**config.mk**
```make
export PLATFORM = ihp-sg13g2
export DESIGN_NAME = vram_arbiter
export DESIGN_NICKNAME = d
export VERILOG_FILES = /design/src/rtl/vram_arb_pkg.sv /design/src/rtl/vram_rd_pipe.sv /design/src/rtl/vram_arbiter.sv
export SDC_FILE = /design/constraint.sdc
export NUM_CORES = 1
export LEC_CHECK = 0
export BUFFER_PORTS_ARGS = -buffer_cell sg13g2_buf_2
export CAP_MARGIN = 25
export CORE_ASPECT_RATIO = 0.9
export CORE_MARGIN = 20
export CORE_UTILIZATION = 45
export DETAILED_ROUTE_END_ITERATION = 7
export PLACE_DENSITY = 0.89
export SLEW_MARGIN = 5
export SYNTH_ARGS = -nofsm -noshare
export SYNTH_HDL_FRONTEND = slang
export SYNTH_SLANG_ARGS = --single-unit
```
**constraint.sdc**
```tcl
create_clock -name CLK_100MHz -period 1.5 [get_ports CLK_100MHz]
set_input_delay 0.075 -clock CLK_100MHz [delete_from_list [all_inputs] [get_ports CLK_100MHz]]
set_output_delay 0.075 -clock CLK_100MHz [all_outputs]
set_load 0.05 [all_outputs]
```
**src/rtl/vram_arb_pkg.sv**
```systemverilog
// Shared sizes and issue-state encoding for the VRAM arbiter.
package vram_arb_pkg;

  localparam int unsigned DEPTH  = 19200;
  localparam int unsigned ADDR_W = 15;
  localparam int unsigned DATA_W = 8;

  typedef enum logic [1:0] {
    IDLE = 2'd0,
    RD   = 2'd1,
    WR   = 2'd2
  } issue_e;

endpackage

```
**src/rtl/vram_rd_pipe.sv**
```systemverilog
// Read return path: carries valid/out-of-range alongside the RAM latency and
// registers the returned pixel.
module vram_rd_pipe #(
  parameter int unsigned DATA_W = 8
) (
  input  logic              clk,
  input  logic              rst_n,
  input  logic              rd_issue,
  input  logic              rd_oor,
  input  logic [DATA_W-1:0] ram_rdata,
  output logic [DATA_W-1:0] disp_data,
  output logic              disp_valid
);

  logic valid_q;
  logic oor_q;

  // Stage aligned with the RAM's read-data cycle.
  always_ff @(posedge clk or negedge rst_n) begin
    if (!rst_n) begin
      valid_q <= 1'b0;
      oor_q   <= 1'b0;
    end else begin
      valid_q <= rd_issue;
      oor_q   <= rd_oor;
    end
  end

  // Out-of-range reads return black; data holds between valid pulses.
  always_ff @(posedge clk or negedge rst_n) begin
    if (!rst_n) begin
      disp_valid <= 1'b0;
      disp_data  <= '0;
    end else begin
      disp_valid <= valid_q;
      if (valid_q) begin
        disp_data <= oor_q ? '0 : ram_rdata;
      end
    end
  end

endmodule

```
**src/rtl/vram_arbiter.sv**
```systemverilog
// Single-port VRAM arbiter: display reads always win, writes fill free slots.
// Optional VRAM_BLANK_WRITE_EN restricts writes to blanking intervals.
module vram_arbiter
  import vram_arb_pkg::*;
#(
  parameter int unsigned DEPTH  = vram_arb_pkg::DEPTH,
  parameter int unsigned ADDR_W = vram_arb_pkg::ADDR_W,
  parameter int unsigned DATA_W = vram_arb_pkg::DATA_W
) (
  input  logic              CLK_100MHz,
  input  logic              Reset_n,
  input  logic              Disp_Req,
  input  logic [ADDR_W-1:0] Disp_Addr,
  output logic [DATA_W-1:0] Disp_Data,
  output logic              Disp_Valid,
  input  logic              Blank,
  input  logic              Wr_Req,
  input  logic [ADDR_W-1:0] Wr_Addr,
  input  logic [DATA_W-1:0] Wr_Data,
  output logic              Wr_Ack,
  output logic              Ram_En,
  output logic              Ram_We,
  output logic [ADDR_W-1:0] Ram_Addr,
  output logic [DATA_W-1:0] Ram_Wdata,
  input  logic [DATA_W-1:0] Ram_Rdata
);

  issue_e issue;
  issue_e sel_c;
  logic   rd_oor;
  logic   disp_oor_c;
  logic   wr_oor_c;
  logic   blank_ok_c;

`ifdef VRAM_BLANK_WRITE_EN
  assign blank_ok_c = Blank;
`else
  // Blank is accepted but has no effect in this build.
  assign blank_ok_c = Blank | 1'b1;
`endif

  assign disp_oor_c = Disp_Addr >= ADDR_W'(DEPTH);
  assign wr_oor_c   = Wr_Addr >= ADDR_W'(DEPTH);

  // Selection; Wr_Ack high blocks re-issuing the write being acknowledged.
  always_comb begin
    sel_c = IDLE;
    if (Disp_Req) begin
      sel_c = RD;
    end else if (Wr_Req && !Wr_Ack && blank_ok_c) begin
      sel_c = WR;
    end
  end

  // Issue register and registered RAM port; address/data hold when idle.
  always_ff @(posedge CLK_100MHz or negedge Reset_n) begin
    if (!Reset_n) begin
      issue     <= IDLE;
      rd_oor    <= 1'b0;
      Ram_En    <= 1'b0;
      Ram_We    <= 1'b0;
      Ram_Addr  <= '0;
      Ram_Wdata <= '0;
      Wr_Ack    <= 1'b0;
    end else begin
      issue  <= sel_c;
      rd_oor <= 1'b0;
      Ram_En <= 1'b0;
      Ram_We <= 1'b0;
      Wr_Ack <= 1'b0;
      case (sel_c)
        RD: begin
          rd_oor <= disp_oor_c;
          if (!disp_oor_c) begin
            Ram_En   <= 1'b1;
            Ram_Addr <= Disp_Addr;
          end
        end
        WR: begin
          Wr_Ack <= 1'b1;
          if (!wr_oor_c) begin
            Ram_En    <= 1'b1;
            Ram_We    <= 1'b1;
            Ram_Addr  <= Wr_Addr;
            Ram_Wdata <= Wr_Data;
          end
        end
        default: ;
      endcase
    end
  end

  vram_rd_pipe #(
    .DATA_W(DATA_W)
  ) u_rd_pipe (
    .clk        (CLK_100MHz),
    .rst_n      (Reset_n),
    .rd_issue   (issue == RD),
    .rd_oor     (rd_oor),
    .ram_rdata  (Ram_Rdata),
    .disp_data  (Disp_Data),
    .disp_valid (Disp_Valid)
  );

endmodule

```
**ihp-sg13g2_excerpts/config.mk**
```make
# Excerpt of ihp-sg13g2/config.mk
# A value set with ?= is a default, which the design's own settings replace.
export DONT_USE_CELLS += \
sg13g2_lgcp_1 \
sg13g2_sighold \
sg13g2_slgcp_1 \
sg13g2_dfrbp_2
export CORE_MARGIN ?= 17.5
export PLACE_DENSITY ?= 0.65
export MIN_ROUTING_LAYER    ?= Metal2
export MAX_ROUTING_LAYER    ?= Metal5
```
**ihp-sg13g2_excerpts/tech.lef**
```lef
# Excerpt of ihp-sg13g2/lef/sg13g2_tech.lef
LAYER Metal1
  TYPE ROUTING ;
  DIRECTION HORIZONTAL ;
  PITCH 0.42 ;
  WIDTH 0.16 ;
END Metal1
LAYER Metal2
  TYPE ROUTING ;
  DIRECTION VERTICAL ;
  PITCH 0.48 ;
  WIDTH 0.20 ;
END Metal2
LAYER Metal3
  TYPE ROUTING ;
  DIRECTION HORIZONTAL ;
  PITCH 0.42 ;
  WIDTH 0.20 ;
END Metal3
LAYER Metal4
  TYPE ROUTING ;
  DIRECTION VERTICAL ;
  PITCH 0.48 ;
  WIDTH 0.20 ;
END Metal4
LAYER Metal5
  TYPE ROUTING ;
  DIRECTION HORIZONTAL ;
  PITCH 0.42 ;
  WIDTH 0.20 ;
END Metal5
# Excerpt of ihp-sg13g2/lef/sg13g2_stdcell.lef
SITE CoreSite
  CLASS CORE ;
  SIZE 0.48 BY 3.78 ;
END CoreSite
```
**ihp-sg13g2_excerpts/setRC.tcl**
```tcl
# Excerpt of ihp-sg13g2/setRC.tcl
# kohm/um and pF/um, for estimates until the routed wires are extracted.
set_layer_rc -layer Metal2 -resistance 2.53519E-03 -capacitance 1.69121E-04
set_layer_rc -layer Metal3 -resistance 1.54329E-03 -capacitance 1.82832E-04
set_layer_rc -layer Metal4 -resistance 6.31424E-04 -capacitance 1.66454E-04
set_layer_rc -layer Metal5 -resistance 6.84051E-04 -capacitance 8.57431E-05
set_wire_rc -signal -resistance 2.07259E-03 -capacitance 1.73072E-04
set_wire_rc -clock -resistance 2.48603E-03 -capacitance 1.44812E-04
```
**ihp-sg13g2_excerpts/cells.lib**
```liberty
/* Excerpt of the cell library that the flow read, with its values unchanged. Cells: for some kinds
   of gate, the type with the most instances after synthesis of the first run. Some cells of the
   worst setup path after layout of the first run are included. Delay tables are given for some arcs
   of that path, cut to the rows and columns near its slews and loads. Further tables are examples,
   with their first few index points only. Everything else is left out. */
/* ihp-sg13g2/lib/sg13g2_stdcell_typ_1p20V_25C.lib */
library (sg13g2_stdcell_typ_1p20V_25C) {
  delay_model : table_lookup;
  capacitive_load_unit (1,pf);
  leakage_power_unit : "1pW";
  time_unit : "1ns";
  voltage_unit : "1V";
  nom_temperature : 25;
  nom_voltage : 1.2;
  operating_conditions (sg13g2_stdcell_typ_1p20V_25C) {
    process : 1;
    temperature : 25;
    voltage : 1.2;
  }
  power_lut_template (POWER_7x7ds1) {
    variable_1 : input_transition_time;
    variable_2 : total_output_net_capacitance;
  }
  lu_table_template (TIMING_DELAY_7x7ds1) {
    variable_1 : input_net_transition;
    variable_2 : total_output_net_capacitance;
  }
  power_lut_template (passive_POWER_7x1ds1) {
    variable_1 : input_transition_time;
  }
  cell (sg13g2_a22oi_1) {
    area : 10.8486;
    cell_leakage_power : 138.865;
    pin (Y) {
      direction : "output";
      function : "!((A1*A2)+(B1*B2))";
      max_capacitance : 0.3;
    }
    pin (A1) {
      direction : "input";
      capacitance : 0.00310361;
    }
    pin (A2) {
      direction : "input";
      capacitance : 0.00309569;
    }
    pin (B1) {
      direction : "input";
      capacitance : 0.00303787;
    }
    pin (B2) {
      direction : "input";
      capacitance : 0.00301539;
    }
  }
  cell (sg13g2_and2_1) {
    area : 9.072;
    pin (X) {
      direction : "output";
      function : "(A*B)";
      max_capacitance : 0.3;
      timing () {
        related_pin : "B";
        timing_sense : positive_unate;
        timing_type : combinational;
        cell_rise (TIMING_DELAY_7x7ds1) {
          index_1 ("0.0186, 0.0966");
          index_2 ("0.039, 0.0648");
          values ( \
            "0.183297, 0.254913", \
            "0.21506, 0.286705" \
          );
        }
      }
    }
    pin (A) {
      direction : "input";
      capacitance : 0.00254256;
    }
    pin (B) {
      direction : "input";
      capacitance : 0.00253612;
    }
  }
  cell (sg13g2_buf_1) {
    area : 7.2576;
    pin (X) {
      direction : "output";
      function : "A";
      max_capacitance : 0.3;
      timing () {
        related_pin : "A";
        timing_sense : positive_unate;
        timing_type : combinational;
        cell_rise (TIMING_DELAY_7x7ds1) {
          index_1 ("0.0966, 0.174, 0.3294");
          index_2 ("0.0234, 0.039");
          values ( \
            "0.149228, 0.192875", \
            "0.170779, 0.214343", \
            "0.202704, 0.246186" \
          );
        }
      }
    }
    pin (A) {
      direction : "input";
      capacitance : 0.00226339;
    }
  }
  cell (sg13g2_buf_2) {
    area : 9.072;
    pin (X) {
      direction : "output";
      function : "A";
      max_capacitance : 0.6;
      timing () {
        related_pin : "A";
        timing_sense : positive_unate;
        timing_type : combinational;
        cell_fall (TIMING_DELAY_7x7ds1) {
          index_1 ("0.0186, 0.0966, 0.174");
          index_2 ("0.001, 0.0468, 0.078");
          values ( \
            "0.0610477, 0.122568, 0.157706", \
            "0.0973287, 0.160149, 0.195372", \
            "0.121182, 0.185907, 0.221283" \
          );
        }
      }
    }
    pin (A) {
      direction : "input";
      capacitance : 0.00261926;
    }
  }
  cell (sg13g2_dfrbpq_1) {
    area : 48.9888;
    cell_leakage_power : 510.516;
    pin (Q) {
      direction : "output";
      function : "IQ";
      max_capacitance : 0.3;
    }
    pin (CLK) {
      direction : "input";
      capacitance : 0.00276968;
      internal_power () {
        rise_power (passive_POWER_7x1ds1) {
          index_1 ("0.0186, 0.0966");
          values ( \
            "0.0110468, 0.0106605" \
          );
        }
      }
    }
    pin (D) {
      direction : "input";
      capacitance : 0.00141962;
    }
    pin (RESET_B) {
      direction : "input";
      capacitance : 0.00508666;
    }
    ff (IQ,IQN) {
      clear : "RESET_B'";
      clocked_on : "CLK";
      next_state : "D";
    }
  }
  cell (sg13g2_dlygate4sd3_1) {
    area : 16.3296;
    pin (X) {
      direction : "output";
      function : "A";
      max_capacitance : 0.3;
      timing () {
        related_pin : "A";
        timing_sense : positive_unate;
        timing_type : combinational;
        cell_fall (TIMING_DELAY_7x7ds1) {
          index_1 ("0.0186, 0.0966, 0.174");
          index_2 ("0.001, 0.0234, 0.039");
          values ( \
            "0.35893, 0.437052, 0.476526", \
            "0.402075, 0.480173, 0.51913", \
            "0.438218, 0.516379, 0.555918" \
          );
        }
      }
    }
    pin (A) {
      direction : "input";
      capacitance : 0.00150175;
    }
  }
  cell (sg13g2_inv_1) {
    area : 5.4432;
    cell_leakage_power : 63.0032;
    pin (Y) {
      direction : "output";
      function : "!(A)";
      max_capacitance : 0.3;
    }
    pin (A) {
      direction : "input";
      capacitance : 0.00286745;
    }
  }
  cell (sg13g2_mux2_1) {
    area : 18.144;
    cell_leakage_power : 246.339;
    pin (X) {
      direction : "output";
      function : "(!S*A0)+(S*A1)";
      max_capacitance : 0.3;
      internal_power () {
        related_pin : "S";
        rise_power (POWER_7x7ds1) {
          index_1 ("0.0186, 0.0966");
          index_2 ("0.001, 0.0234, 0.039");
          values ( \
            "0.00907677, 0.00945737, 0.00948487", \
            "0.00898543, 0.00934673, 0.00940513" \
          );
        }
      }
    }
    pin (A0) {
      direction : "input";
      capacitance : 0.00278055;
    }
    pin (A1) {
      direction : "input";
      capacitance : 0.00288461;
    }
    pin (S) {
      direction : "input";
      capacitance : 0.00505031;
    }
  }
  cell (sg13g2_mux2_2) {
    area : 19.9584;
    pin (X) {
      direction : "output";
      function : "(!S*A0)+(S*A1)";
      max_capacitance : 0.6;
      timing () {
        related_pin : "A0";
        timing_sense : positive_unate;
        timing_type : combinational;
        cell_fall (TIMING_DELAY_7x7ds1) {
          index_1 ("0.0186, 0.0966, 0.174");
          index_2 ("0.001, 0.0468, 0.078");
          values ( \
            "0.117344, 0.205617, 0.244768", \
            "0.150593, 0.239095, 0.278648", \
            "0.178231, 0.268842, 0.30834" \
          );
        }
      }
    }
    pin (A0) {
      direction : "input";
      capacitance : 0.00277208;
    }
    pin (A1) {
      direction : "input";
      capacitance : 0.00287527;
    }
    pin (S) {
      direction : "input";
      capacitance : 0.00504218;
    }
  }
  cell (sg13g2_nor2_2) {
    area : 10.8864;
    pin (Y) {
      direction : "output";
      function : "!(A+B)";
      max_capacitance : 0.3;
      timing () {
        related_pin : "A";
        timing_sense : negative_unate;
        timing_type : combinational;
        cell_rise (TIMING_DELAY_7x7ds1) {
          index_1 ("0.0186, 0.0966");
          index_2 ("0.001, 0.0234");
          values ( \
            "0.0393946, 0.106203", \
            "0.0627281, 0.136898" \
          );
        }
      }
    }
    pin (A) {
      direction : "input";
      capacitance : 0.00580332;
    }
    pin (B) {
      direction : "input";
      capacitance : 0.00560432;
    }
  }
  cell (sg13g2_nor2b_1) {
    area : 9.072;
    cell_leakage_power : 130.258;
    pin (Y) {
      direction : "output";
      function : "!(A+!B_N)";
      max_capacitance : 0.3;
    }
    pin (A) {
      direction : "input";
      capacitance : 0.00292348;
    }
    pin (B_N) {
      direction : "input";
      capacitance : 0.00226593;
    }
  }
}
```
---- Cells and area after synthesis of the first run, for the excerpt's cell types ----
instances and area
  cell type                      count  area of all instances (µm²)
  dfrbpq_1                       39     1910.6
  mux2_1                         36     653.2
  mux2_2                         7      139.7
  inv_1                          7      38.1
  nor2b_1                        6      54.4
  a22oi_1                        4      43.4
  and2_1                         2      18.1
  buf_2                          2      18.1
  nor2_2                         1      10.9
  buf_1                          1      7.3
  types not in the excerpt (10)  14     201.4
  all cells                      119    3095.2

---- Slew, load and delay along the final worst setup path of the first run ----
With extracted wires. A load is pins plus wire; the timer also models wire resistance, so a delay can differ from the table's value at that load.
launch
  path kind ............................... input-to-reg
  input arrival ........................... 0.0750 ns
arcs
  cell type      pins     transitions   input wire delay (ns)  slew at the input (ns)  fanout  output load (pF)  arc delay (ns)  output arrival (ns)
  dlygate4sd3_1  A -> X   fall -> fall  0.0000                 0.0001                  1       0.0054            0.3641          0.4391
  buf_2          A -> X   fall -> fall  0.0001                 0.0435                  3       0.0142            0.0903          0.5295
  nor2_2         A -> Y   fall -> rise  0.0002                 0.0343                  2       0.0079            0.0651          0.5948
  and2_1         B -> X   rise -> rise  0.0000                 0.0552                  7       0.0397            0.2000          0.7948
  buf_1          A -> X   rise -> rise  0.0004                 0.1674                  6       0.0388            0.2118          1.0070
  mux2_1         S -> X   rise -> fall  0.0001                 0.1638                  1       0.0048            0.2015          1.2086
  mux2_2         A0 -> X  fall -> fall  0.0001                 0.0392                  1       0.0019            0.1279          1.3366
end of the path
  arrival time ............................ 1.3366 ns
  data required time ...................... 1.5992 ns
  path slack .............................. 0.2626 ns

==> results.cfg, run 1 <==
[synthesis]
postSynthAreaPerCell_sq_um = 26.0
netlist_area_sq_um = 3100
synth_ff_type = dfrbpq_1
synth.net_count = 170
synth_cell_type_count = 20
yosysWarningCount = 1
synth.largest_area_cell = dfrbpq_1
ys_ff_latch = 39
synth_area_leaders = dfrbpq_1 (62%), mux2_1 (21%), mux2_2 (4.5%), nor2b_1 (1.8%), buf_8 (1.5%)
synthCells = 119
yosysSeqAreaShare = 0.617
yosysTopAreaCellShare = 0.617
ys_top_cells_by_count = dfrbpq_1 (39), mux2_1 (36), inv_1 (7), mux2_2 (7), nor2b_1 (6)
synth_most_common_cell = dfrbpq_1

[floorplan]
die_area_sq_um = 15100
coreArea_sq_um = 6570
die_y_microns = 119
initial_utilization = 0.471
die_w_microns = 127
rows = 20
n_tap_cell = 0
io_pins = 86

[power_and_ir_drop]
total_power_mw = 2.76
powerDensity_nw_per_um2 = 694
vdd_drop_max_mv = 6.14
p_clk_frac = 0.159
sw_frac_of_total = 0.245
seqPwrFrac = 0.604
p_leak_nw = 188
p_sw_uw = 676
p_comb_frac = 0.237
p_int_mw = 2.08

[status]
outcome = finished clean

[final_layout]
n_antenna_cell = 0
num-fill-cells = 344
area_growth_pct = 28.5
fin_nets = 272
layout-drive-gt1-share = 0.459

[critical_path]
path_max_fanout = 7
r2r_end = Ram_Addr[10]$_DFFE_PN0P_
critPathKind = primary input to flip-flop
endpoint_kind = flip-flop
r2r-start = Wr_Ack$_DFF_PN0_
cp-start-kind = primary input
required_ns = 1.60
critPathArrivalTime_ns = 1.34
r2r_cells = 5
rrSetupSlack_ns = 0.37

[detailed_routing]
remaining_drc_errors = 0
wl_metal3_microns = 2970
wire_per_inst_microns = 27.3
drt_pre_antenna_iters = 2
drtAntennaViolNets = 0
wl_microns = 6000
metal2_length_microns = 3030
vias = 1152
first_iter_violations = 24
drt-vias-per-instance = 5.24
wl_metal4_microns = 0

[timing]
drv_fanout = 0
relSlewSlack = 0.918
post-route-period-util = 0.825
rsz0062_at_grt = false
slew_viol_final = 0
final.min_clock_period_ns = 1.24
fmax_ghz = 0.808
setup_tns_ns = 0
skew_ns = 0.00265
hold_viol = 0
tightest_slew_ns = 0.206
setup_violations = 0
timing.final.ws_setup_ns = 0.263
hold_ws_ns = 0.0261

[placed_design]
preCtsSetupSlack_ns = 0.378
place_congestion = 0.602
hpwlAfterDp_microns = 5050
io_buffers = 84

[clock_network]
clk_path_buf_depth = 2
root_buffer = buf_4
post-cts-setup-buffers = 0
cts_resized = 0
tritoncts = done
cts.clk_slew.worst_paths_ns = 0.04
cts_sinks = 39
insertion_delay_ns = 0.22
htreeDepth = 3
numCtsBuffers = 9

[global_routing]
grt_max_degree = 9
grt_usage = 0.0567
overflow = 0
antenna_found_initial = 0
grt_pass1_wl_microns = 8950
grt_pass1_vias = 1313

[min_path]
hold_depth = 3
hp-class = primary input to flip-flop
min_delay_worst_endpoint = rd_oor$_DFF_PN0_
hp-start = Disp_Addr[14]

[flow_run]
cap_violations = 0
-- cell families after synthesis --
group / Yosys count / share of synthesized area
compound gates: 9 / 0.0310
buf+inv: 13 / 0.0504
flops: 39 / 0.617
mux: 43 / 0.256
simple gates: 15 / 0.0451
-- placed cells by master, fill, tap and decap left out, drive strengths merged --
cell type / netlist / layout
buf: 6 / 105
mux2: 43 / 43
dfrbpq: 39 / 39
inv: 7 / 8
nor2b: 6 / 6
a22oi: 4 / 4
and2: 2 / 2
a21o: 2 / 2
nand3: 2 / 2
a21oi: 2 / 2
nor2: 2 / 2
o21ai: 1 / 1
and3: 1 / 1
or2: 1 / 1
nor3: 1 / 1
dlygate4sd3: 0 / 1
-- worst max-delay path, stage by stage --
cell,delay (ns)
dlygate4sd3_1,0.36
buf_2,0.09
nor2_2,0.07
and2_1,0.20
buf_1,0.21
mux2_1,0.20
mux2_2,0.13
-- power groups by stage --
stage	combinational (mW)	sequential, mW	clock [mW]
5_1_grt	0.685	1.69	0.495
2_1_floorplan	0.177	1.95	0
3_3_place_gp	0.653	1.68	0
3_5_place_dp	0.660	1.69	0
4_1_cts	0.661	1.67	0.456
6_report	0.655	1.67	0.439
-- layer usage --
metal   vias up  global-route usage  share of wire
Metal5        -                   0              0
Metal3        0               0.101           0.50
Metal2      505               0.129           0.50
Metal4        0                   0              0
Metal1      647                   -              -
-- flip-flops by register name, indices dropped and copies added, names as in the netlist --
signal / flops
Ram_Wdata: 8
u_rd_pipe.oor_q: 1
u_rd_pipe.disp_valid: 1
Ram_Addr: 15
Ram_En: 1
issue: 1
u_rd_pipe.valid_q: 1
Wr_Ack: 1
rd_oor: 1
u_rd_pipe.disp_data: 8
Ram_We: 1
-- per-stage QoR --
stage	cell area, sq um	util	cells
2_1_floorplan	3100	-	119
3_3_place_gp	3830	0.583	209
3_5_place_dp	3830	0.583	209
4_1_cts	3980	0.606	220
5_1_grt	3980	0.606	220
6_report	3980	0.606	220
-- worst max-delay path by stage --
stage	start	endpoint	cells after the start
2_1_floorplan	Wr_Ack$_DFF_PN0_	Ram_Addr[14]$_DFFE_PN0P_	6
6_report	Disp_Req	Ram_Addr[10]$_DFFE_PN0P_	7
5_1_grt	Disp_Req	Ram_Addr[10]$_DFFE_PN0P_	7
3_3_place_gp	Wr_Ack$_DFF_PN0_	Ram_Addr[10]$_DFFE_PN0P_	5
4_1_cts	Disp_Req	Ram_Addr[10]$_DFFE_PN0P_	7
3_5_place_dp	Wr_Ack$_DFF_PN0_	Ram_Addr[10]$_DFFE_PN0P_	5
-- area by class of cell --
type                       instances  area [sq um]  area share
sequential                        39          1910       0.480
timing repair buffer              97           865       0.218
clock buffer                       9           131      0.0328
multi-input combinational         67          1030       0.259
clock inverter                     1          5.44     0.00137
inverter                           7          38.1     0.00958
-- repair_timing --
item,CTS,global route
hold endpoints to repair,1,0
hold buffers,1,0
endpoints found under the setup margin,0,0
(Power assumes the default switching activity.)
==> inputs of run 2 (changes only) <==
- CORE_UTILIZATION: 45 -> 43
- clock period: 1.5 -> 1.01 ns (I/O delays scaled with it)
==> run 2 against run 1 <==
  * Die area up 3.1%
  * Clock-buffer cell count up 6
  * Combinational power up 56%
  * Clock skew up 0.0028 ns
  * Critical path depth down 1
  * Setup slack worse by 0.22 ns
  * Clock power up 70%
  * Sequential power up 49%
  * Critical path type is now flip-flop to flip-flop
  * Critical endpoint is now Ram_Addr[4]$_DFFE_PN0P_
  * Highest routed layer is now Metal4
==> results.cfg, run 2 (synthesis results as in run 1) <==
[status]
outcome = finished clean

[power_and_ir_drop]
total_power_mw = 4.24
p_int_mw = 3.19
p_clk_frac = 0.176
powerDensity_nw_per_um2 = 1010
p_leak_nw = 191
sw_frac_of_total = 0.246
p_sw_mw = 1.04
p_comb_frac = 0.240
vdd_drop_max_mv = 6.35
seqPwrFrac = 0.585

[timing]
drv_fanout = 0
fmax_ghz = 1.04
hold_ws_ns = 0.0203
post-route-period-util = 0.955
hold_viol = 0
slew_viol_final = 0
final.min_clock_period_ns = 0.964
setup_violations = 0
skew_ns = 0.00541
relSlewSlack = 0.905
tightest_slew_ns = 0.237

[global_routing]
grt_pass1_wl_microns = 9210
antenna_found_initial = 0
overflow = 0
grt_pass1_vias = 1317
grt_usage = 0.0580
grt_max_degree = 9

[critical_path]
critPathKind = flip-flop to flip-flop
cp-start-kind = flip-flop
endpoint_kind = flip-flop
required_ns = 1.11
critPathArrivalTime_ns = 1.07
path_max_fanout = 8

[final_layout]
top_register = Ram_Addr
area_growth_pct = 36.3
layout_commonest_cell = buf_2
final_cell_mix = buf_2 (85), dfrbpq_1 (38), mux2_1 (36), buf_1 (13), buf_4 (12)
final_area_sq_um = 4220
largest_reg_flops = 15
multi_input_area_sq_um = 1030
num-fill-cells = 316
final-seq-area_sq_um = 1910
reg_top3 = Ram_Addr: 15 flops, Ram_Wdata: 8 flops, u_rd_pipe.disp_data: 8 flops
final_util = 0.628
fin_nets = 281
layout-drive-gt1-share = 0.460
n_antenna_cell = 0

[flow_run]
cap_violations = 0

[placed_design]
place_congestion = 0.617
hpwlAfterDp_microns = 5070
place_area_sq_um = 3860
io_buffers = 84

[floorplan]
die_area_sq_um = 15600
io_pins = 86
initial_utilization = 0.461
die_y_microns = 120
die_w_microns = 129
n_tap_cell = 0
coreArea_sq_um = 6710
rows = 20

[clock_network]
insertion_delay_ns = 0.22
clk_path_buf_depth = 2
cts_sinks = 39
tritoncts = done
cts.clk_slew.worst_paths_ns = 0.04
htreeDepth = 3
root_buffer = buf_4
numCtsBuffers = 9

[detailed_routing]
wl_microns = 6590
first_iter_violations = 31
drt_pre_antenna_iters = 4
vias = 1250
wire_per_inst_microns = 28.0
drtAntennaViolNets = 0
drt-vias-per-instance = 5.32
remaining_drc_errors = 0

[min_path]
hp-class = primary input to flip-flop
[run 2: final timing paths]
check	slack, ns	start	cells past startpoint	endpoint
max	0.05	Wr_Ack$_DFF_PN0_	6	Ram_Addr[4]$_DFFE_PN0P_
min	0.02	Ram_Rdata[2]	3	u_rd_pipe.disp_data[2]$_DFFE_PN0P_
max reg2reg	0.05	Wr_Ack$_DFF_PN0_	6	Ram_Addr[4]$_DFFE_PN0P_
min reg2reg	0.19	rd_oor$_DFF_PN0_	0	u_rd_pipe.oor_q$_DFF_PN0_
max in group asynchronous	0.64	Reset_n	2	rd_oor$_DFF_PN0_
min in group asynchronous	0.07	Reset_n	1	Ram_Wdata[5]$_DFFE_PN0P_
[run 2: power by group through the flow]
stage | logic [mW] | clock network [mW] | registers, mW
global placement | 0.986 | 0 | 2.50
finish | 1.02 | 0.745 | 2.48
global route | 1.06 | 0.834 | 2.50
detailed placement | 0.994 | 0 | 2.50
floorplan | 0.262 | 0 | 2.90
CTS | 1.00 | 0.769 | 2.48
[run 2: cell type report]
class                      count  share of cell area
timing repair buffer         106               0.251
inverter                       7             0.00903
sequential                    39               0.453
clock buffer                  15              0.0413
clock inverter                 1             0.00129
multi-input combinational     67               0.244
[run 2: per-stage QoR]
stage | cells | setup TNS, ns | setup slack, ns
2_1_floorplan | 119 | 0 | 0.0117
3_3_place_gp | 208 | 0 | 0.0573
3_5_place_dp | 208 | 0 | 0.0340
4_1_cts | 227 | 0 | 0.0308
5_1_grt | 235 | -0.0112 | -0.0104
6_report | 235 | 0 | 0.0458
[run 2: metal layers]
metal | routed length [microns] | GRT usage | vias to the layer above
Metal5 | 0 | 0 | -
Metal4 | 76 | 0 | 0
Metal3 | 3520 | 0.116 | 16
Metal2 | 2990 | 0.115 | 560
Metal1 | - | - | 674
[run 2: critical path, stage by stage, from the launching register on]
cell	delay, ns
dfrbpq_2	0.21
nor2_2	0.07
and3_1	0.15
a22oi_1	0.09
buf_2	0.10
buf_8	0.09
mux2_1	0.13
[run 2: repair_timing]
action	in CTS	in global routing
hold endpoints to repair	3	6
setup endpoints to repair	0	14
setup buffers	0	2
hold buffers	3	6
gates resized for setup	0	3
==> inputs of run 3 (changes only) <==
- CELL_PAD_IN_SITES_DETAIL_PLACEMENT: unset -> 0
- CELL_PAD_IN_SITES_GLOBAL_PLACEMENT: unset -> 1
- CORE_UTILIZATION: 43 -> 35
- PLACE_DENSITY: 0.89 -> 0.9
==> run 3 against run 2 <==
  * Setup slack hardly changed
  * Combinational power hardly changed
  * Wire length is 4.0% lower
  * Global-route usage is 0.88 points lower
  * Fmax hardly changed
  * Flip-flop and latch count stayed put
  * First-iteration DRC count is 3.2% lower
  * Highest routed layer unchanged
==> results.cfg, run 3 (synthesis results as in run 1) <==
[floorplan]
die_w_microns = 139
die_y_microns = 129
rows = 22
io_pins = 86
coreArea_sq_um = 8220
initial_utilization = 0.376
die_area_sq_um = 18000
n_tap_cell = 0

[global_routing]
overflow = 0
grt_pass1_vias = 1363
grt-busiest-layer = Metal2
metal4_usage = 0
antenna_found_initial = 0
grt_pass1_wl_microns = 9380
grt_max_degree = 9
grt_usage = 0.0492
grt_util_metal2 = 0.119
gr-usage-metal3 = 0.0830

[clock_network]
insertion_delay_ns = 0.22
numCtsBuffers = 9
htreeDepth = 3
root_buffer = buf_4
cts.clk_slew.worst_paths_ns = 0.04
cts_sinks = 39
clk_path_buf_depth = 2
tritoncts = done

[detailed_routing]
drt-vias-per-instance = 5.21
first_iter_violations = 30
wire_per_inst_microns = 27.2
wl_microns = 6320
drt_pre_antenna_iters = 4
remaining_drc_errors = 0
drtAntennaViolNets = 0
vias = 1208

[timing]
timing.final.ws_setup_ns = 0.0462
drv_fanout = 0
final.min_clock_period_ns = 0.964
slew_viol_final = 0
rsz0062_at_grt = true
relSlewSlack = 0.933
hold_viol = 0
fmax_ghz = 1.04
setup_tns_ns = 0
hold_ws_ns = 0.0138
setup_violations = 0
tightest_slew_ns = 0.167
skew_ns = 0.00273
post-route-period-util = 0.954

[final_layout]
final_cells = 232
final_area_sq_um = 4140
layout_commonest_cell = buf_2
reg_top3 = Ram_Addr: 15 flops, Ram_Wdata: 8 flops, u_rd_pipe.disp_data: 8 flops
layout-drive-gt1-share = 0.478
top_register = Ram_Addr
area_growth_pct = 33.6
final_cell_mix = buf_2 (90), dfrbpq_1 (38), mux2_1 (36), buf_1 (12), buf_4 (11)
fin_nets = 278
final_util = 0.503
n_antenna_cell = 0
largest_reg_flops = 15

[placed_design]
hpwlAfterDp_microns = 5230
place_congestion = 0.556
preCtsSetupSlack_ns = -0.0183
io_buffers = 84
place_area_sq_um = 3870
dp_cells = 211

[power_and_ir_drop]
p_sw_mw = 1.03
p_clk_frac = 0.176
vdd_drop_max_mv = 11.4
sw_frac_of_total = 0.245
p_leak_nw = 289
p_comb_frac = 0.238
p_int_mw = 3.18
powerDensity_nw_per_um2 = 1020
total_power_mw = 4.21
seqPwrFrac = 0.586

[critical_path]
r2r-start = Wr_Ack$_DFF_PN0_
critPathArrivalTime_ns = 1.07
endpoint_kind = flip-flop
required_ns = 1.11
path_max_fanout = 4
crit_start = Wr_Ack$_DFF_PN0_
critPathKind = flip-flop to flip-flop
cp-start-kind = flip-flop

[status]
outcome = finished clean

[min_path]
hp-start = Disp_Req
hp-class = primary input to flip-flop

[flow_run]
cap_violations = 0
==> run 3: cell type report <==
class                           count  area, sq um
Fill cell                         448         4090
Sequential cell                    39         1910
Multi-Input combinational cell     67         1030
Timing Repair Buffer              103          978
Clock buffer                       15          174
Inverter                            7         38.1
Clock inverter                      1         5.44
==> run 3: metal layers <==
layer	wire, microns	vias up
Metal3	2990	12
Metal2	3280	530
Metal4	52	0
Metal1	-	666
Metal5	0	-
==> run 3: timing repair <==
action	4_1_cts	5_1_grt
endpoints found under the setup margin	3	14
hold buffers	4	0
hold endpoints to repair	4	0
pin swaps	0	1
setup buffers	0	1
resized for setup	1	3
==> run 3: critical path, cell delays in order (launching register included) <==
cell	delay [ns]
dfrbpq_2	0.20
nor2_2	0.06
and2_1	0.14
buf_1	0.13
mux2_2	0.19
mux2_2	0.13
==> run 3: power groups by stage <==
stage | combinational (mW) | sequential (mW) | clock [mW]
finish | 1.00 | 2.47 | 0.740
global route | 1.06 | 2.49 | 0.823
CTS | 1.01 | 2.48 | 0.760
detailed placement | 0.998 | 2.50 | 0
global placement | 0.998 | 2.49 | 0
floorplan | 0.262 | 2.90 | 0
==> run 3: final timing paths <==
check / endpoint / slack [ns] / cells after the start
setup / recovery: Ram_Addr[13]$_DFFE_PN0P_ / 0.05 / 5
min in group asynchronous: u_rd_pipe.disp_data[1]$_DFFE_PN0P_ / 0.37 / 2
setup reg to reg: Ram_Addr[13]$_DFFE_PN0P_ / 0.05 / 5
max in group asynchronous: Wr_Ack$_DFF_PN0_ / 0.25 / 4
hold reg to reg: u_rd_pipe.oor_q$_DFF_PN0_ / 0.20 / 0
hold / removal: rd_oor$_DFF_PN0_ / 0.01 / 3
